Note: the PDK is modified. The flow below ran on IHP SG13G2 with a modified .lib file, in which the cells' delays, pin capacitances and power were randomly rescaled. The results are therefore not those of the original IHP SG13G2. The other PDK files (.lef, .gds, wire RC) are unchanged.

## src/rtl/pixel_writeback.sv

```systemverilog
// Packs streamed 32-bit pixels into BATCH-word bursts and hands each burst to the
// SDRAM write stage at consecutive framebuffer addresses.
module pixel_writeback #(
    parameter int BATCH = 4
) (
    input  logic                  clk,
    input  logic                  reset,
    input  logic                  frame_start,
    input  logic [31:0]           frame_base,
    input  logic [29:0]           frame_npixels,
    input  logic                  pix_valid,
    input  logic [31:0]           pix_data,
    output logic                  pix_ready,
    output logic [31:0]           sdr_baseaddr,
    output logic [29:0]           sdr_nelems,
    output logic [32*BATCH-1:0]   sdr_writedata,
    output logic                  sdr_writestart,
    input  logic                  sdr_writeend,
    output logic                  busy,
    output logic                  frame_done
);

    localparam int CW = $clog2(BATCH + 1);

    typedef enum logic [2:0] {
        IDLE,
        FILL,
        START,
        WAIT,
        DONE
    } state_t;

    state_t        state, state_next;
    logic [31:0]   addr_r;
    logic [29:0]   remain_r;
    logic [CW-1:0] fill_cnt, fill_next;
    logic [31:0]   buf_r [BATCH];
    logic          accept;

    always_ff @(posedge clk) begin
        if (reset) state <= IDLE;
        else       state <= state_next;
    end

    // The batch closes on the updated count so START follows the last accept directly.
    always_comb begin
        state_next = state;
        pix_ready  = (state == FILL) && (fill_cnt < CW'(BATCH)) && (30'(fill_cnt) < remain_r);
        accept     = pix_valid && pix_ready;
        fill_next  = accept ? fill_cnt + CW'(1) : fill_cnt;
        case (state)
            IDLE: begin
                if (frame_start)
                    state_next = (frame_npixels == 30'd0) ? DONE : FILL;
            end
            FILL: begin
                if (fill_next == CW'(BATCH) || 30'(fill_next) == remain_r)
                    state_next = START;
            end
            START: state_next = WAIT;
            WAIT: begin
                if (sdr_writeend)
                    state_next = (remain_r == 30'(fill_cnt)) ? DONE : FILL;
            end
            DONE:    state_next = IDLE;
            default: state_next = IDLE;
        endcase
    end

    always_ff @(posedge clk) begin
        if (reset) begin
            addr_r   <= '0;
            remain_r <= '0;
            fill_cnt <= '0;
            for (int i = 0; i < BATCH; i++) buf_r[i] <= '0;
        end else begin
            case (state)
                IDLE: begin
                    if (frame_start) begin
                        addr_r   <= frame_base;
                        remain_r <= frame_npixels;
                        fill_cnt <= '0;
                        for (int i = 0; i < BATCH; i++) buf_r[i] <= '0;
                    end
                end
                FILL: begin
                    fill_cnt <= fill_next;
                    for (int i = 0; i < BATCH; i++)
                        if (accept && fill_cnt == CW'(i)) buf_r[i] <= pix_data;
                end
                WAIT: begin
                    if (sdr_writeend) begin
                        addr_r   <= addr_r + 32'(4 * BATCH);
                        remain_r <= remain_r - 30'(fill_cnt);
                        fill_cnt <= '0;
                        for (int i = 0; i < BATCH; i++) buf_r[i] <= '0;
                    end
                end
                default: ;
            endcase
        end
    end

    always_comb begin
        for (int i = 0; i < BATCH; i++) sdr_writedata[32*i +: 32] = buf_r[i];
    end

    assign sdr_baseaddr   = addr_r;
    assign sdr_nelems     = 30'(fill_cnt);
    assign sdr_writestart = (state == START);
    assign busy           = (state != IDLE);
    assign frame_done     = (state == DONE);

endmodule

```

## config.mk

```make
export PLATFORM = ihp-sg13g2
export DESIGN_NAME = pixel_writeback
export DESIGN_NICKNAME = d
export VERILOG_FILES = /design/src/rtl/pixel_writeback.sv
export SDC_FILE = /design/constraint.sdc
export NUM_CORES = 1
export LEC_CHECK = 0
export BUFFER_PORTS_ARGS = -buffer_cell sg13g2_buf_2
export CORE_UTILIZATION = 49
export DETAILED_ROUTE_END_ITERATION = 6
export LIB_FILES = /design/modified/sg13g2_stdcell_typ_1p20V_25C.lib
export PLACE_DENSITY = 0.8
export REMOVE_ABC_BUFFERS = 1
export SYNTH_ARGS = -nofsm -noshare
export SYNTH_HDL_FRONTEND = slang
export SYNTH_SLANG_ARGS = --single-unit
```

## constraint.sdc

```tcl
create_clock -name clk -period 1.85 [get_ports clk]
set_input_delay 0.37 -clock clk [delete_from_list [all_inputs] [get_ports clk]]
set_output_delay 0.37 -clock clk [all_outputs]
set_load 0.1 [all_outputs]
```

## ihp-sg13g2_excerpts/config.mk

```make
# Some lines of ihp-sg13g2/config.mk
# The design's config.mk overrides what is set with ?=.
export DONT_USE_CELLS += \
sg13g2_lgcp_1 \
sg13g2_sighold \
sg13g2_slgcp_1 \
sg13g2_dfrbp_2
export IO_PLACER_V ?= Metal2
export IO_PLACER_H ?= Metal3
export MIN_ROUTING_LAYER    ?= Metal2
export MAX_ROUTING_LAYER    ?= Metal5
```

## ihp-sg13g2_excerpts/tech.lef

```lef
# Some lines of ihp-sg13g2/lef/sg13g2_tech.lef
LAYER Metal2
  TYPE ROUTING ;
  DIRECTION VERTICAL ;
  PITCH 0.48 ;
  WIDTH 0.20 ;
END Metal2
LAYER Metal3
  TYPE ROUTING ;
  DIRECTION HORIZONTAL ;
  PITCH 0.42 ;
  WIDTH 0.20 ;
END Metal3
LAYER Metal4
  TYPE ROUTING ;
  DIRECTION VERTICAL ;
  PITCH 0.48 ;
  WIDTH 0.20 ;
END Metal4
LAYER Metal5
  TYPE ROUTING ;
  DIRECTION HORIZONTAL ;
  PITCH 0.42 ;
  WIDTH 0.20 ;
END Metal5
# Some lines of ihp-sg13g2/lef/sg13g2_stdcell.lef
SITE CoreSite
  CLASS CORE ;
  SIZE 0.48 BY 3.78 ;
END CoreSite
```

## ihp-sg13g2_excerpts/setRC.tcl

```tcl
# Some lines of ihp-sg13g2/setRC.tcl
# kohm/um and pF/um, for estimates until the routed wires are extracted.
set_layer_rc -layer Metal2 -resistance 2.53519E-03 -capacitance 1.69121E-04
set_layer_rc -layer Metal3 -resistance 1.54329E-03 -capacitance 1.82832E-04
set_layer_rc -layer Metal4 -resistance 6.31424E-04 -capacitance 1.66454E-04
set_layer_rc -layer Metal5 -resistance 6.84051E-04 -capacitance 8.57431E-05
set_wire_rc -signal -resistance 2.07259E-03 -capacitance 1.73072E-04
set_wire_rc -clock -resistance 2.48603E-03 -capacitance 1.44812E-04
```

## ihp-sg13g2_excerpts/modified/cells.lib

```liberty
/* modified .lib (not the original values) */
/* An excerpt, not the whole library; the values are the modified ones that the flow read. It holds,
   for a selection of cell families, the type with the most total area after synthesis (run 1). It
   also covers part of the worst setup path after layout (run 1). Some of that path's arcs have
   their delay table, with only the index points near the path's slews and loads. Of an arc's
   conditions, only those that set its delay on the path are kept. The other tables are samples, cut
   to their first index points. Everything else is left out. */
/* /design/modified/sg13g2_stdcell_typ_1p20V_25C.lib (modified) */
library (sg13g2_stdcell_typ_1p20V_25C) {
  delay_model : table_lookup;
  capacitive_load_unit (1,pf);
  leakage_power_unit : "1pW";
  time_unit : "1ns";
  voltage_unit : "1V";
  nom_voltage : 1.2;
  power_lut_template (POWER_7x7ds1) {
    variable_1 : input_transition_time;
    variable_2 : total_output_net_capacitance;
  }
  lu_table_template (TIMING_DELAY_7x7ds1) {
    variable_1 : input_net_transition;
    variable_2 : total_output_net_capacitance;
  }
  power_lut_template (passive_POWER_7x1ds1) {
    variable_1 : input_transition_time;
  }
  cell (sg13g2_a221oi_1) {
    area : 14.5152;
    pin (Y) {
      direction : "output";
      function : "!((A1*A2)+(B1*B2)+C1)";
      timing () {
        related_pin : "B2";
        timing_sense : negative_unate;
        timing_type : combinational;
        when : "(A1 * !A2 * B1 * !C1)";
        cell_fall (TIMING_DELAY_7x7ds1) {
          index_1 ("0.0186, 0.0966");
          index_2 ("0.001, 0.0234");
          values ( \
            "0.0803176, 0.232737", \
            "0.128811, 0.293213" \
          );
        }
      }
    }
    pin (A1) {
      direction : "input";
      capacitance : 0.00252157;
      rise_capacitance : 0.00250006;
      fall_capacitance : 0.00254307;
    }
    pin (A2) {
      direction : "input";
      capacitance : 0.0025521;
      rise_capacitance : 0.00259315;
      fall_capacitance : 0.00251106;
    }
    pin (B1) {
      direction : "input";
      capacitance : 0.00248585;
      rise_capacitance : 0.00247878;
      fall_capacitance : 0.00249292;
    }
    pin (B2) {
      direction : "input";
      capacitance : 0.0025675;
      rise_capacitance : 0.00262246;
      fall_capacitance : 0.00251255;
    }
    pin (C1) {
      direction : "input";
      capacitance : 0.00242752;
      rise_capacitance : 0.00249336;
      fall_capacitance : 0.00236167;
    }
  }
  cell (sg13g2_a22oi_1) {
    area : 10.8486;
    cell_leakage_power : 197.188;
    pin (Y) {
      direction : "output";
      function : "!((A1*A2)+(B1*B2))";
    }
    pin (A1) {
      direction : "input";
      capacitance : 0.00263807;
      rise_capacitance : 0.00261848;
      fall_capacitance : 0.00265765;
    }
    pin (A2) {
      direction : "input";
      capacitance : 0.00263134;
      rise_capacitance : 0.002675;
      fall_capacitance : 0.00258768;
    }
    pin (B1) {
      direction : "input";
      capacitance : 0.00258219;
      rise_capacitance : 0.00269879;
      fall_capacitance : 0.0024656;
    }
    pin (B2) {
      direction : "input";
      capacitance : 0.00256308;
      rise_capacitance : 0.00261697;
      fall_capacitance : 0.0025092;
    }
  }
  cell (sg13g2_and2_1) {
    area : 9.072;
    cell_leakage_power : 207.791;
    pin (X) {
      direction : "output";
      function : "(A*B)";
      timing () {
        related_pin : "A";
        timing_sense : positive_unate;
        timing_type : combinational;
        cell_rise (TIMING_DELAY_7x7ds1) {
          index_1 ("0.0186, 0.0966");
          index_2 ("0.001, 0.0234");
          values ( \
            "0.0616567, 0.125626", \
            "0.0915931, 0.156468" \
          );
        }
      }
    }
    pin (A) {
      direction : "input";
      capacitance : 0.00195777;
      rise_capacitance : 0.00195916;
      fall_capacitance : 0.00195637;
    }
    pin (B) {
      direction : "input";
      capacitance : 0.00195281;
      rise_capacitance : 0.00199391;
      fall_capacitance : 0.00191171;
    }
  }
  cell (sg13g2_buf_1) {
    area : 7.2576;
    cell_leakage_power : 200.777;
    pin (X) {
      direction : "output";
      function : "A";
      timing () {
        related_pin : "A";
        timing_sense : positive_unate;
        timing_type : combinational;
        cell_fall (TIMING_DELAY_7x7ds1) {
          index_1 ("0.0186, 0.0966");
          index_2 ("0.001, 0.0234, 0.039");
          values ( \
            "0.0479555, 0.0981808, 0.129924", \
            "0.077788, 0.129344, 0.161147" \
          );
        }
      }
    }
    pin (A) {
      direction : "input";
      capacitance : 0.00174281;
      rise_capacitance : 0.0017654;
      fall_capacitance : 0.00172022;
    }
  }
  cell (sg13g2_dfrbpq_1) {
    area : 48.9888;
    cell_leakage_power : 1378.39;
    pin (Q) {
      direction : "output";
      function : "IQ";
    }
    pin (CLK) {
      direction : "input";
      capacitance : 0.00232653;
      rise_capacitance : 0.00249425;
      fall_capacitance : 0.00213085;
      internal_power () {
        rise_power (passive_POWER_7x1ds1) {
          index_1 ("0.0186, 0.0966, 0.174");
          values ( \
            "0.0107154, 0.0103407, 0.0103663" \
          );
        }
      }
    }
    pin (D) {
      direction : "input";
      capacitance : 0.00119248;
      rise_capacitance : 0.00118401;
      fall_capacitance : 0.00120096;
    }
    pin (RESET_B) {
      direction : "input";
      capacitance : 0.00427279;
      rise_capacitance : 0.00428114;
      fall_capacitance : 0.00426584;
    }
    ff (IQ,IQN) {
      clear : "RESET_B'";
      clocked_on : "CLK";
      next_state : "D";
    }
  }
  cell (sg13g2_dfrbpq_2) {
    area : 50.8032;
    pin (Q) {
      direction : "output";
      function : "IQ";
      timing () {
        related_pin : "CLK";
        timing_sense : non_unate;
        timing_type : rising_edge;
        cell_rise (TIMING_DELAY_7x7ds1) {
          index_1 ("0.0186, 0.0966");
          index_2 ("0.001, 0.0468");
          values ( \
            "0.254568, 0.363652", \
            "0.311643, 0.420713" \
          );
        }
      }
    }
    pin (CLK) {
      direction : "input";
      capacitance : 0.00233441;
      rise_capacitance : 0.00250242;
      fall_capacitance : 0.0021384;
    }
    pin (D) {
      direction : "input";
      capacitance : 0.00119556;
      rise_capacitance : 0.0011872;
      fall_capacitance : 0.00120392;
    }
    pin (RESET_B) {
      direction : "input";
      capacitance : 0.0043098;
      rise_capacitance : 0.00431851;
      fall_capacitance : 0.00430256;
    }
    ff (IQ,IQN) {
      clear : "RESET_B'";
      clocked_on : "CLK";
      next_state : "D";
    }
  }
  cell (sg13g2_inv_1) {
    area : 5.4432;
    cell_leakage_power : 143.017;
    pin (Y) {
      direction : "output";
      function : "!(A)";
      timing () {
        related_pin : "A";
        timing_sense : negative_unate;
        timing_type : combinational;
        cell_rise (TIMING_DELAY_7x7ds1) {
          index_1 ("0.0186, 0.0966, 0.174");
          index_2 ("0.001, 0.0234");
          values ( \
            "0.0341374, 0.140929", \
            "0.0661234, 0.211449", \
            "0.0821024, 0.26731" \
          );
        }
      }
    }
    pin (A) {
      direction : "input";
      capacitance : 0.00318287;
      rise_capacitance : 0.00324031;
      fall_capacitance : 0.00312544;
    }
  }
  cell (sg13g2_mux2_1) {
    area : 18.144;
    cell_leakage_power : 551.799;
    pin (X) {
      direction : "output";
      function : "(!S*A0)+(S*A1)";
      timing () {
        related_pin : "A0";
        timing_sense : positive_unate;
        timing_type : combinational;
        cell_rise (TIMING_DELAY_7x7ds1) {
          index_1 ("0.0186, 0.0966");
          index_2 ("0.001, 0.0234, 0.039");
          values ( \
            "0.112756, 0.213546, 0.276899", \
            "0.163441, 0.264706, 0.328197" \
          );
        }
      }
    }
    pin (A0) {
      direction : "input";
      capacitance : 0.00308641;
      rise_capacitance : 0.00313354;
      fall_capacitance : 0.00303927;
    }
    pin (A1) {
      direction : "input";
      capacitance : 0.00320192;
      rise_capacitance : 0.00324886;
      fall_capacitance : 0.00315498;
    }
    pin (S) {
      direction : "input";
      capacitance : 0.00560584;
      rise_capacitance : 0.00565721;
      fall_capacitance : 0.00555447;
    }
  }
  cell (sg13g2_nand2_1) {
    area : 7.2576;
    cell_leakage_power : 193.365;
    pin (Y) {
      direction : "output";
      function : "!(A*B)";
      timing () {
        related_pin : "A";
        timing_sense : negative_unate;
        timing_type : combinational;
        cell_rise (TIMING_DELAY_7x7ds1) {
          index_1 ("0.0186, 0.0966, 0.174");
          index_2 ("0.001, 0.0234");
          values ( \
            "0.0229452, 0.0877289", \
            "0.0441427, 0.130808", \
            "0.0547211, 0.164941" \
          );
        }
      }
      internal_power () {
        related_pin : "B";
        rise_power (POWER_7x7ds1) {
          index_1 ("0.0186, 0.0966");
          index_2 ("0.001, 0.0234");
          values ( \
            "0.00128516, 0.00138236", \
            "0.00118465, 0.00129268" \
          );
        }
      }
    }
    pin (A) {
      direction : "input";
      capacitance : 0.00288593;
      rise_capacitance : 0.00292764;
      fall_capacitance : 0.00284422;
    }
    pin (B) {
      direction : "input";
      capacitance : 0.00297812;
      rise_capacitance : 0.00309603;
      fall_capacitance : 0.0028602;
    }
  }
  cell (sg13g2_nor2_1) {
    area : 7.2576;
    cell_leakage_power : 119.41;
    pin (Y) {
      direction : "output";
      function : "!(A+B)";
    }
    pin (A) {
      direction : "input";
      capacitance : 0.00340556;
      rise_capacitance : 0.00337364;
      fall_capacitance : 0.00343748;
    }
    pin (B) {
      direction : "input";
      capacitance : 0.00326935;
      rise_capacitance : 0.0033519;
      fall_capacitance : 0.00318678;
    }
  }
  cell (sg13g2_nor2b_2) {
    area : 12.7008;
    pin (Y) {
      direction : "output";
      function : "!(A+!B_N)";
      timing () {
        related_pin : "B_N";
        timing_sense : positive_unate;
        timing_type : combinational;
        cell_rise (TIMING_DELAY_7x7ds1) {
          index_1 ("0.0186, 0.0966");
          index_2 ("0.001, 0.0468");
          values ( \
            "0.121764, 0.331672", \
            "0.180705, 0.390797" \
          );
        }
      }
    }
    pin (A) {
      direction : "input";
      capacitance : 0.00635225;
      rise_capacitance : 0.00652734;
      fall_capacitance : 0.00617717;
    }
    pin (B_N) {
      direction : "input";
      capacitance : 0.00300213;
      rise_capacitance : 0.00305202;
      fall_capacitance : 0.00295223;
    }
  }
  cell (sg13g2_o21ai_1) {
    area : 9.072;
    cell_leakage_power : 178.562;
    pin (Y) {
      direction : "output";
      function : "!((A1+A2)*B1)";
      timing () {
        related_pin : "A2";
        timing_sense : negative_unate;
        timing_type : combinational;
        cell_rise (TIMING_DELAY_7x7ds1) {
          index_1 ("0.0186, 0.0966");
          index_2 ("0.001, 0.0234");
          values ( \
            "0.0912347, 0.337528", \
            "0.13712, 0.393108" \
          );
        }
      }
      internal_power () {
        related_pin : "B1";
        rise_power (POWER_7x7ds1) {
          index_1 ("0.0186, 0.0966");
          index_2 ("0.001, 0.0234, 0.039");
          values ( \
            "0.00115651, 0.00150723, 0.00150202", \
            "0.00105178, 0.00134604, 0.00137266" \
          );
        }
      }
    }
    pin (A1) {
      direction : "input";
      capacitance : 0.00337155;
      rise_capacitance : 0.00346418;
      fall_capacitance : 0.00327892;
    }
    pin (A2) {
      direction : "input";
      capacitance : 0.0033406;
      rise_capacitance : 0.00352754;
      fall_capacitance : 0.00315366;
    }
    pin (B1) {
      direction : "input";
      capacitance : 0.00320963;
      rise_capacitance : 0.00329962;
      fall_capacitance : 0.00311964;
    }
  }
  cell (sg13g2_or4_1) {
    area : 14.5152;
    cell_leakage_power : 245.736;
    pin (X) {
      direction : "output";
      function : "(A+B+C+D)";
      timing () {
        related_pin : "B";
        timing_sense : positive_unate;
        timing_type : combinational;
        cell_fall (TIMING_DELAY_7x7ds1) {
          index_1 ("0.0186, 0.0966");
          index_2 ("0.001, 0.0234, 0.039");
          values ( \
            "0.166819, 0.246797, 0.284735", \
            "0.191223, 0.271346, 0.30945" \
          );
        }
      }
    }
    pin (A) {
      direction : "input";
      capacitance : 0.00284664;
      rise_capacitance : 0.00286112;
      fall_capacitance : 0.00283215;
    }
    pin (B) {
      direction : "input";
      capacitance : 0.00274687;
      rise_capacitance : 0.00278548;
      fall_capacitance : 0.00270827;
    }
    pin (C) {
      direction : "input";
      capacitance : 0.00271083;
      rise_capacitance : 0.00276691;
      fall_capacitance : 0.00265476;
    }
    pin (D) {
      direction : "input";
      capacitance : 0.00262052;
      rise_capacitance : 0.00273523;
      fall_capacitance : 0.00250581;
    }
  }
  cell (sg13g2_tiehi) {
    area : 7.2576;
    cell_leakage_power : 109.745;
    pin (L_HI) {
      direction : "output";
      function : "1";
    }
  }
  cell (sg13g2_xor2_1) {
    area : 14.5152;
    cell_leakage_power : 249.503;
    pin (X) {
      direction : "output";
      function : "(A^B)";
      timing () {
        related_pin : "A";
        timing_sense : non_unate;
        timing_type : combinational;
        cell_rise (TIMING_DELAY_7x7ds1) {
          index_1 ("0.0186, 0.0966, 0.174");
          index_2 ("0.001, 0.0234, 0.039");
          values ( \
            "0.0669479, 0.21736, 0.320378", \
            "0.0995671, 0.255094, 0.358447", \
            "0.119529, 0.286858, 0.391076" \
          );
        }
      }
    }
    pin (A) {
      direction : "input";
      capacitance : 0.00494093;
      rise_capacitance : 0.00499974;
      fall_capacitance : 0.00488212;
    }
    pin (B) {
      direction : "input";
      capacitance : 0.00441662;
      rise_capacitance : 0.00448642;
      fall_capacitance : 0.00434683;
    }
  }
}
```

Results with the modified .lib:
# Cells and area after synthesis (run 1), for the excerpt's cell types
# synth_cell_usage
lib_cell,n,area_um2
dfrbpq_1,196,9601.8
o21ai_1,179,1623.9
nand2_1,157,1139.4
a22oi_1,66,716.0
buf_1,98,711.2
inv_1,89,484.4
nor2_1,57,413.7
and2_1,26,235.9
or4_1,10,145.2
mux2_1,7,127.0
a221oi_1,7,101.6
xor2_1,3,43.5
nor2b_2,1,12.7
tiehi,1,7.3
types not in the excerpt (22),270,2832.3
total,1167,18195.9

# Worst setup path after layout (run 1), arc by arc
# With extracted wires. A load is pins plus wire; the timer also models wire resistance, so a delay can differ from the table's value at that load.
# layout_path_start
path_kind,register -> register
launch_clock_arrival_ns,0.2981
# layout_path_arcs
lib_cell,arc,edge_in_out,input_wire_delay_ns,in_slew_ns,output_load_pF,arc_delay_ns
dfrbpq_2,CLK to Q,rise to rise,0.0000,0.0251,0.0126,0.2869
nor2b_2,B_N to Y,rise to rise,0.0002,0.0597,0.0075,0.1825
a221oi_1,B2 to Y,rise to fall,0.0000,0.0754,0.0069,0.1580
buf_2,A to X,fall to fall,0.0001,0.1435,0.0226,0.1289
or4_1,B to X,fall to fall,0.0004,0.0450,0.0119,0.2139
or4_1,D to X,fall to fall,0.0002,0.0640,0.0153,0.1941
buf_1,A to X,fall to fall,0.0001,0.0754,0.0068,0.0829
o21ai_1,A2 to Y,fall to rise,0.0001,0.0288,0.0059,0.1510
a22oi_1,A1 to Y,rise to fall,0.0001,0.1497,0.0078,0.2020
nor2_1,B to Y,fall to rise,0.0001,0.1423,0.0073,0.1698
# layout_path_end
arrival_time_ns,2.0696
required_time_ns,1.9204
path_slack_ns,-0.1492

Results with the modified .lib:
==> results of run 1 <==
[stage by stage]
| step | hold WS, ns | instances | setup slack (ns) | total power, W | TNS (ns) |
|---|---|---|---|---|---|
| 2_1_floorplan | 0.412 | 1250 | -3.58 | 0.00687 | -438.02 |
| 3_3_place_gp | 0.406 | 1787 | -0.174 | 0.00735 | -8.24 |
| 3_5_place_dp | 0.416 | 1787 | -0.256 | 0.00738 | -15.20 |
| 4_1_cts | 0.252 | 1887 | -0.0775 | 0.0110 | -0.602 |
| 5_1_grt | 0.259 | 1943 | -0.308 | 0.0116 | -19.71 |
| 6_report | 0.290 | 1943 | -0.149 | 0.0113 | -3.52 |
[worst min-delay path by stage]
stage / to / startpoint
after floorplan: remain_r[14]$_SDFFE_PP0P_ / remain_r[14]$_SDFFE_PP0P_
after global placement: buf_r[2][20]$_SDFFE_PP0P_ / buf_r[2][20]$_SDFFE_PP0P_
after detailed placement: buf_r[2][31]$_SDFFE_PP0P_ / buf_r[2][31]$_SDFFE_PP0P_
after CTS: buf_r[1][20]$_SDFFCE_PP0P_ / pix_data[20]
after global routing: buf_r[1][30]$_SDFFCE_PP0P_ / pix_data[30]
final: buf_r[1][30]$_SDFFCE_PP0P_ / pix_data[30]
[synthesized netlist by cell type (11+ instances only)]
cell type	number
inv_1	89
nor2_1	57
nand2_1	157
buf_2	30
nand4_1	11
a21oi_1	57
a22oi_1	66
nand3_1	45
nor3_1	31
buf_1	98
nor4_1	13
a21o_1	16
nand2b_1	11
dfrbpq_1	196
and2_1	26
o21ai_1	179
[report_power, final]
| group | switching [W] | internal (W) |
|---|---|---|
| Sequential | 0.0000693 | 0.00580 |
| Clock | 0.00119 | 0.00242 |
| Combinational | 0.00124 | 0.000544 |
| Total | 0.00250 | 0.00876 |
[flip-flops by register name, summed over array words and instances, names as in the netlist]
register,flops
fill_cnt,3
remain_r,30
sdr_baseaddr,32
state,3
buf_r,128
[logic make-up after synthesis]
| group | share of synthesized area |
|---|---|
| buf+inv | 0.0916 |
| flops | 0.528 |
| mux | 0.00698 |
| compound gates | 0.175 |
| simple gates | 0.195 |
| other cells | 0.000798 |
| xor+xnor | 0.00239 |
[worst reg2reg max path, stage delays in order, from the launching register on]
cell and delay [ns]:
dfrbpq_2 0.29, nor2b_2 0.18, a221oi_1 0.16, buf_2 0.13
or4_1 0.21, or4_1 0.19, buf_1 0.08, o21ai_1 0.15
a22oi_1 0.20, nor2_1 0.17
[routing by layer]
layer   up-vias  part of all wire  wire length [µm]  track usage
Metal3      632              0.38             20800        0.175
Metal4        6             0.091              4950      0.00877
Metal2     5311              0.53             28900        0.331
Metal5        -           0.00033                18            0
Metal1     5440                 -                 -            -
[final cells by class]
class                      count  area, µm²
fill                        1527       9240
multi-input combinational    742       7220
tie                          223       1620
timing repair buffer         640       6570
sequential                   196       9610
inverter                      89        486
clock buffer                  53       1540
[what timing repair did]
item	CTS	global route
setup buffers	56	62
resized for setup	85	157
setup endpoints to repair	156	182
cloned	0	0
pin swaps	63	111
==> results.json, run 1 <==
{
  "syn_inst": 1167,
  "clock_skew_ns": 0.00961,
  "path_delay_family": "simple AND/OR/NAND/NOR gates",
  "wl_per_cell_um": 28.1,
  "dieArea_um2": 51900,
  "avgSynthCellArea_um2": 15.6,
  "slew_headroom": 0.871,
  "ys_ff_latch": 196,
  "area_growth_pct": 48.6,
  "syn-cell-area_um2": 18200,
  "synth_top_area_cell": "dfrbpq_1",
  "crit_path_end_kind": "flip-flop",
  "p_leak_nw": 1560,
  "pin_count": 293,
  "ys_seq_area_frac": 0.528,
  "clk_pin_slew_worst_paths_ns": 0.03,
  "required_ns": 1.92,
  "fin_crit_ns": 2.00,
  "h-tree-depth": 5,
  "hold_violations": 0,
  "drt_pre_antenna_iters": 5,
  "violations": "max-fanout violations, negative setup slack",
  "via_per_inst": 5.86,
  "r2r-end": "remain_r[18]$_SDFFE_PP0P_",
  "cts_root_buf": "buf_8",
  "crit_type": "flip-flop to flip-flop",
  "die_w_um": 228,
  "io_buffers": 265,
  "setup_viol": 92,
  "drtAntennaViolNets": 0,
  "clk_latency_ns": 0.31,
  "core-area_um2": 36300,
  "whs_path_depth": 3,
  "grt_pass1_vias": 10466,
  "startpoint": "fill_cnt[0]$_SDFFE_PP0P_",
  "worst_path_largest_cell_delay_ns": 0.29,
  "start_util": 0.502,
  "grt_overflow": 0,
  "synth_ff_type": "dfrbpq_1",
  "synth_top_area_share": 0.528,
  "final_common_cell": "buf_2",
  "cts_sinks": 196,
  "grt_pass1_wl_mm": 74.9,
  "max_freq_mhz": 500,
  "reg2reg_depth": 9,
  "cts_buffers": 49,
  "timing.max_cap.violations": 0,
  "drv_fanout": 1,
  "drt_iter0_drc": 991,
  "tightest_slew_ns": 0.322,
  "crit_slowest_cell": "dfrbpq_2",
  "drive_gt1_frac": 0.269,
  "final_cell_area_um2": 27000,
  "antenna_found_initial": 0,
  "core.rowCount": 50,
  "cts_tree": "built",
  "synth.area.top_cells": "dfrbpq_1 53%, o21ai_1 8.9%, nand2_1 6.3%",
  "yosysUniqueCellTypes": 36,
  "antenna_cells": 0,
  "yosysWarnings": 1,
  "critical_path_buf_inv_count": 2,
  "drc": 0,
  "clk_path_buf_depth": 3,
  "setup_ws_ns": -0.149,
  "rsz0062_at_grt": "yes",
  "finalNetCount": 2040,
  "gp_congestion": 0.532,
  "crit_fanout": 3,
  "die_h_um": 228,
  "grt_use_total": 0.124,
  "n_tap_cell": 0,
  "holdBufCountCts": 0,
  "post_dp_cell_area_um2": 23100,
  "r2r-start": "fill_cnt[0]$_SDFFE_PP0P_",
  "drt_wl_total_mm": 54.7,
  "cp-start-kind": "flip-flop",
  "min_period_over_period": 1.08,
  "p_per_area_nw_per_um2": 416,
  "status": "complete, but fails checks",
  "hold_path.class": "input pin to flip-flop",
  "cp.arrival_ns": 2.07,
  "crit_chain": "nor2b_2 -> a221oi_1 -> buf_2 -> or4_1 -> or4_1 -> buf_1 -> o21ai_1 -> a22oi_1 -> nor2_1",
  "crit_path_end": "remain_r[18]$_SDFFE_PP0P_",
  "reg2reg_slack_ns": -0.15,
  "cp.depth": 9,
  "drv_slew": 0,
  "grt_max_degree": 17,
  "vias": 11389,
  "fin_util": 0.745,
  "dp_hpwl_mm": 38.2,
  "peakVddDrop_mv": 12.9,
  "final_cell_mix": "338 x buf_2, 246 x buf_1, 196 x tiehi",
  "crit_top_cell": "or4_1"
}
(Power assumes the default switching activity.)
==> run 2, diff against run 1 <==
--- a/config.mk
+++ b/config.mk
@@ -11,6 +11,7 @@
 export LIB_FILES = /design/modified/sg13g2_stdcell_typ_1p20V_25C.lib
 export PLACE_DENSITY = 0.8
 export REMOVE_ABC_BUFFERS = 1
+export SETUP_SLACK_MARGIN = 0.1
 export SYNTH_ARGS = -nofsm -noshare
 export SYNTH_HDL_FRONTEND = slang
 export SYNTH_SLANG_ARGS = --single-unit
Results with the modified .lib:
==> results.json, run 2 (synthesis results as in run 1) <==
{
  "fin_crit_ns": 2.15,
  "p_per_area_nw_per_um2": 400,
  "antenna_found_initial": 0,
  "die_w_um": 228,
  "max_freq_mhz": 464,
  "peakVddDrop_mv": 7.37,
  "start_util": 0.502,
  "clk_path_buf_depth": 3,
  "drt_wl_total_mm": 64.9,
  "drive_gt1_frac": 0.317,
  "crit_type": "flip-flop to flip-flop",
  "dieArea_um2": 51900,
  "clock_skew_ns": 0.0124,
  "hold_path.class": "input pin to flip-flop",
  "multi_input_area_um2": 7450,
  "core-area_um2": 36300,
  "top_register": "buf_r",
  "clk_latency_ns": 0.31,
  "setup_ws_ns": -0.303,
  "cts_sinks": 196,
  "wl_per_cell_um": 32.1,
  "required_ns": 1.89,
  "regArea_um2": 9610,
  "clk_pin_slew_worst_paths_ns": 0.03,
  "drtAntennaViolNets": 0,
  "drt_pre_antenna_iters": 5,
  "grt_max_degree": 17,
  "cp-start-kind": "flip-flop",
  "cts_tree": "built",
  "slew_headroom": 0.885,
  "total_power_w": 0.0116,
  "violations": "max-fanout violations, negative setup slack",
  "drc": 0,
  "crit_path_end_kind": "flip-flop",
  "dp_hpwl_mm": 38.2,
  "crit_fanout": 5,
  "drt_iter0_drc": 1275,
  "vias": 12626,
  "p_leak_nw": 1460,
  "drv_slew": 0,
  "grt_pass1_wl_mm": 82.9,
  "final_cell_mix": "344 x buf_2, 265 x buf_1, 196 x tiehi",
  "grt_overflow": 0,
  "die_h_um": 228,
  "setup_viol": 156,
  "whs_ns": 0.286,
  "io_buffers": 265,
  "cp.arrival_ns": 2.19,
  "final_common_cell": "buf_2",
  "cts_buffers": 49,
  "via_per_inst": 6.25,
  "h-tree-depth": 5,
  "area_growth_pct": 59.9,
  "grt_pass1_vias": 11017,
  "antenna_cells": 0,
  "tightest_slew_ns": 0.289,
  "gp_congestion": 0.532,
  "largest_reg_flops": 128,
  "fillers": 1269,
  "finalNetCount": 2118,
  "cts_root_buf": "buf_8",
  "n_tap_cell": 0,
  "timing.max_cap.violations": 0,
  "status": "complete, but fails checks",
  "core.rowCount": 50,
  "min_period_over_period": 1.16,
  "pin_count": 293,
  "hold_violations": 0,
  "drv_fanout": 1,
  "grt_use_total": 0.140,
  "rsz0062_at_grt": "yes"
}
## run 2: cell types whose count changed in the layout (fill, tap and decap cells not counted), moves of 4 or more
| cell | change |
|---|---|
| nand2_2 | +47 |
| buf_4 | +6 |
| a21oi_2 | +5 |
| a21oi_1 | -5 |
| buf_8 | +27 |
| buf_2 | +6 |
| buf_1 | +19 |
| buf_16 | +20 |
| nand2_1 | -47 |
| nor3_1 | -4 |
| nor3_2 | +4 |
## run 2: power by group
group | total, W | switching (W) | internal, W
logic | 0.00205 | 0.00135 | 0.000707
registers | 0.00587 | 0.0000761 | 0.00580
clock network | 0.00372 | 0.00130 | 0.00242
## run 2: worst max-delay path: stages (launching register included)
cell and delay [ns]:
dfrbpq_2 0.29, nor4_2 0.23, buf_1 0.10, and4_1 0.15, and4_1 0.16, or3_1 0.12
buf_8 0.08, or4_1 0.09, buf_2 0.09, buf_8 0.08, buf_16 0.06, buf_1 0.06
buf_1 0.08, buf_8 0.07, nand3_1 0.09, o21ai_1 0.14
## run 2: layer usage
metal	vias up	GRT usage	routed length (µm)
Metal5	-	0	77
Metal4	12	0.0210	9230
Metal3	1053	0.185	23200
Metal2	5960	0.377	32400
Metal1	5601	-	-
## run 2: area by class of cell
cell class | count | area share
clock buffer | 53 | 0.0529
inverter | 89 | 0.0167
multi-input combinational | 742 | 0.256
sequential | 196 | 0.330
tie | 223 | 0.0556
timing repair buffer | 718 | 0.289
## run 2: worst paths after layout
| path | start | slack, ns | endpoint | depth (start not counted) |
|---|---|---|---|---|
| worst max-delay path | remain_r[18]$_SDFFE_PP0P_ | -0.30 | buf_r[0][26]$_SDFFCE_PN0P_ | 15 |
| worst min-delay path | pix_data[30] | 0.29 | buf_r[1][30]$_SDFFCE_PP0P_ | 3 |
| worst max register to register | remain_r[18]$_SDFFE_PP0P_ | -0.30 | buf_r[0][26]$_SDFFCE_PN0P_ | 15 |
| worst min register to register | buf_r[2][24]$_SDFFE_PP0P_ | 0.44 | buf_r[2][24]$_SDFFE_PP0P_ | 2 |
## run 2: stage by stage
step                      setup TNS, ns  setup slack, ns  utilization  std cells  cell area [µm²]
after floorplan                 -438.02            -3.58            -       1250            18600
after global routing             -36.46           -0.427        0.802       2021            29100
after CTS                        -0.770          -0.0663        0.755       1934            27400
final                            -17.81           -0.303        0.802       2021            29100
after global placement            -8.24           -0.174        0.636       1787            23100
after detailed placement         -15.20           -0.256        0.636       1787            23100
## run 2: repair_timing
item	4_1_cts	5_1_grt
gates resized for setup	267	151
hold buffers	0	0
setup buffers	94	87
endpoints found under the setup margin	180	193
pin swaps	127	124
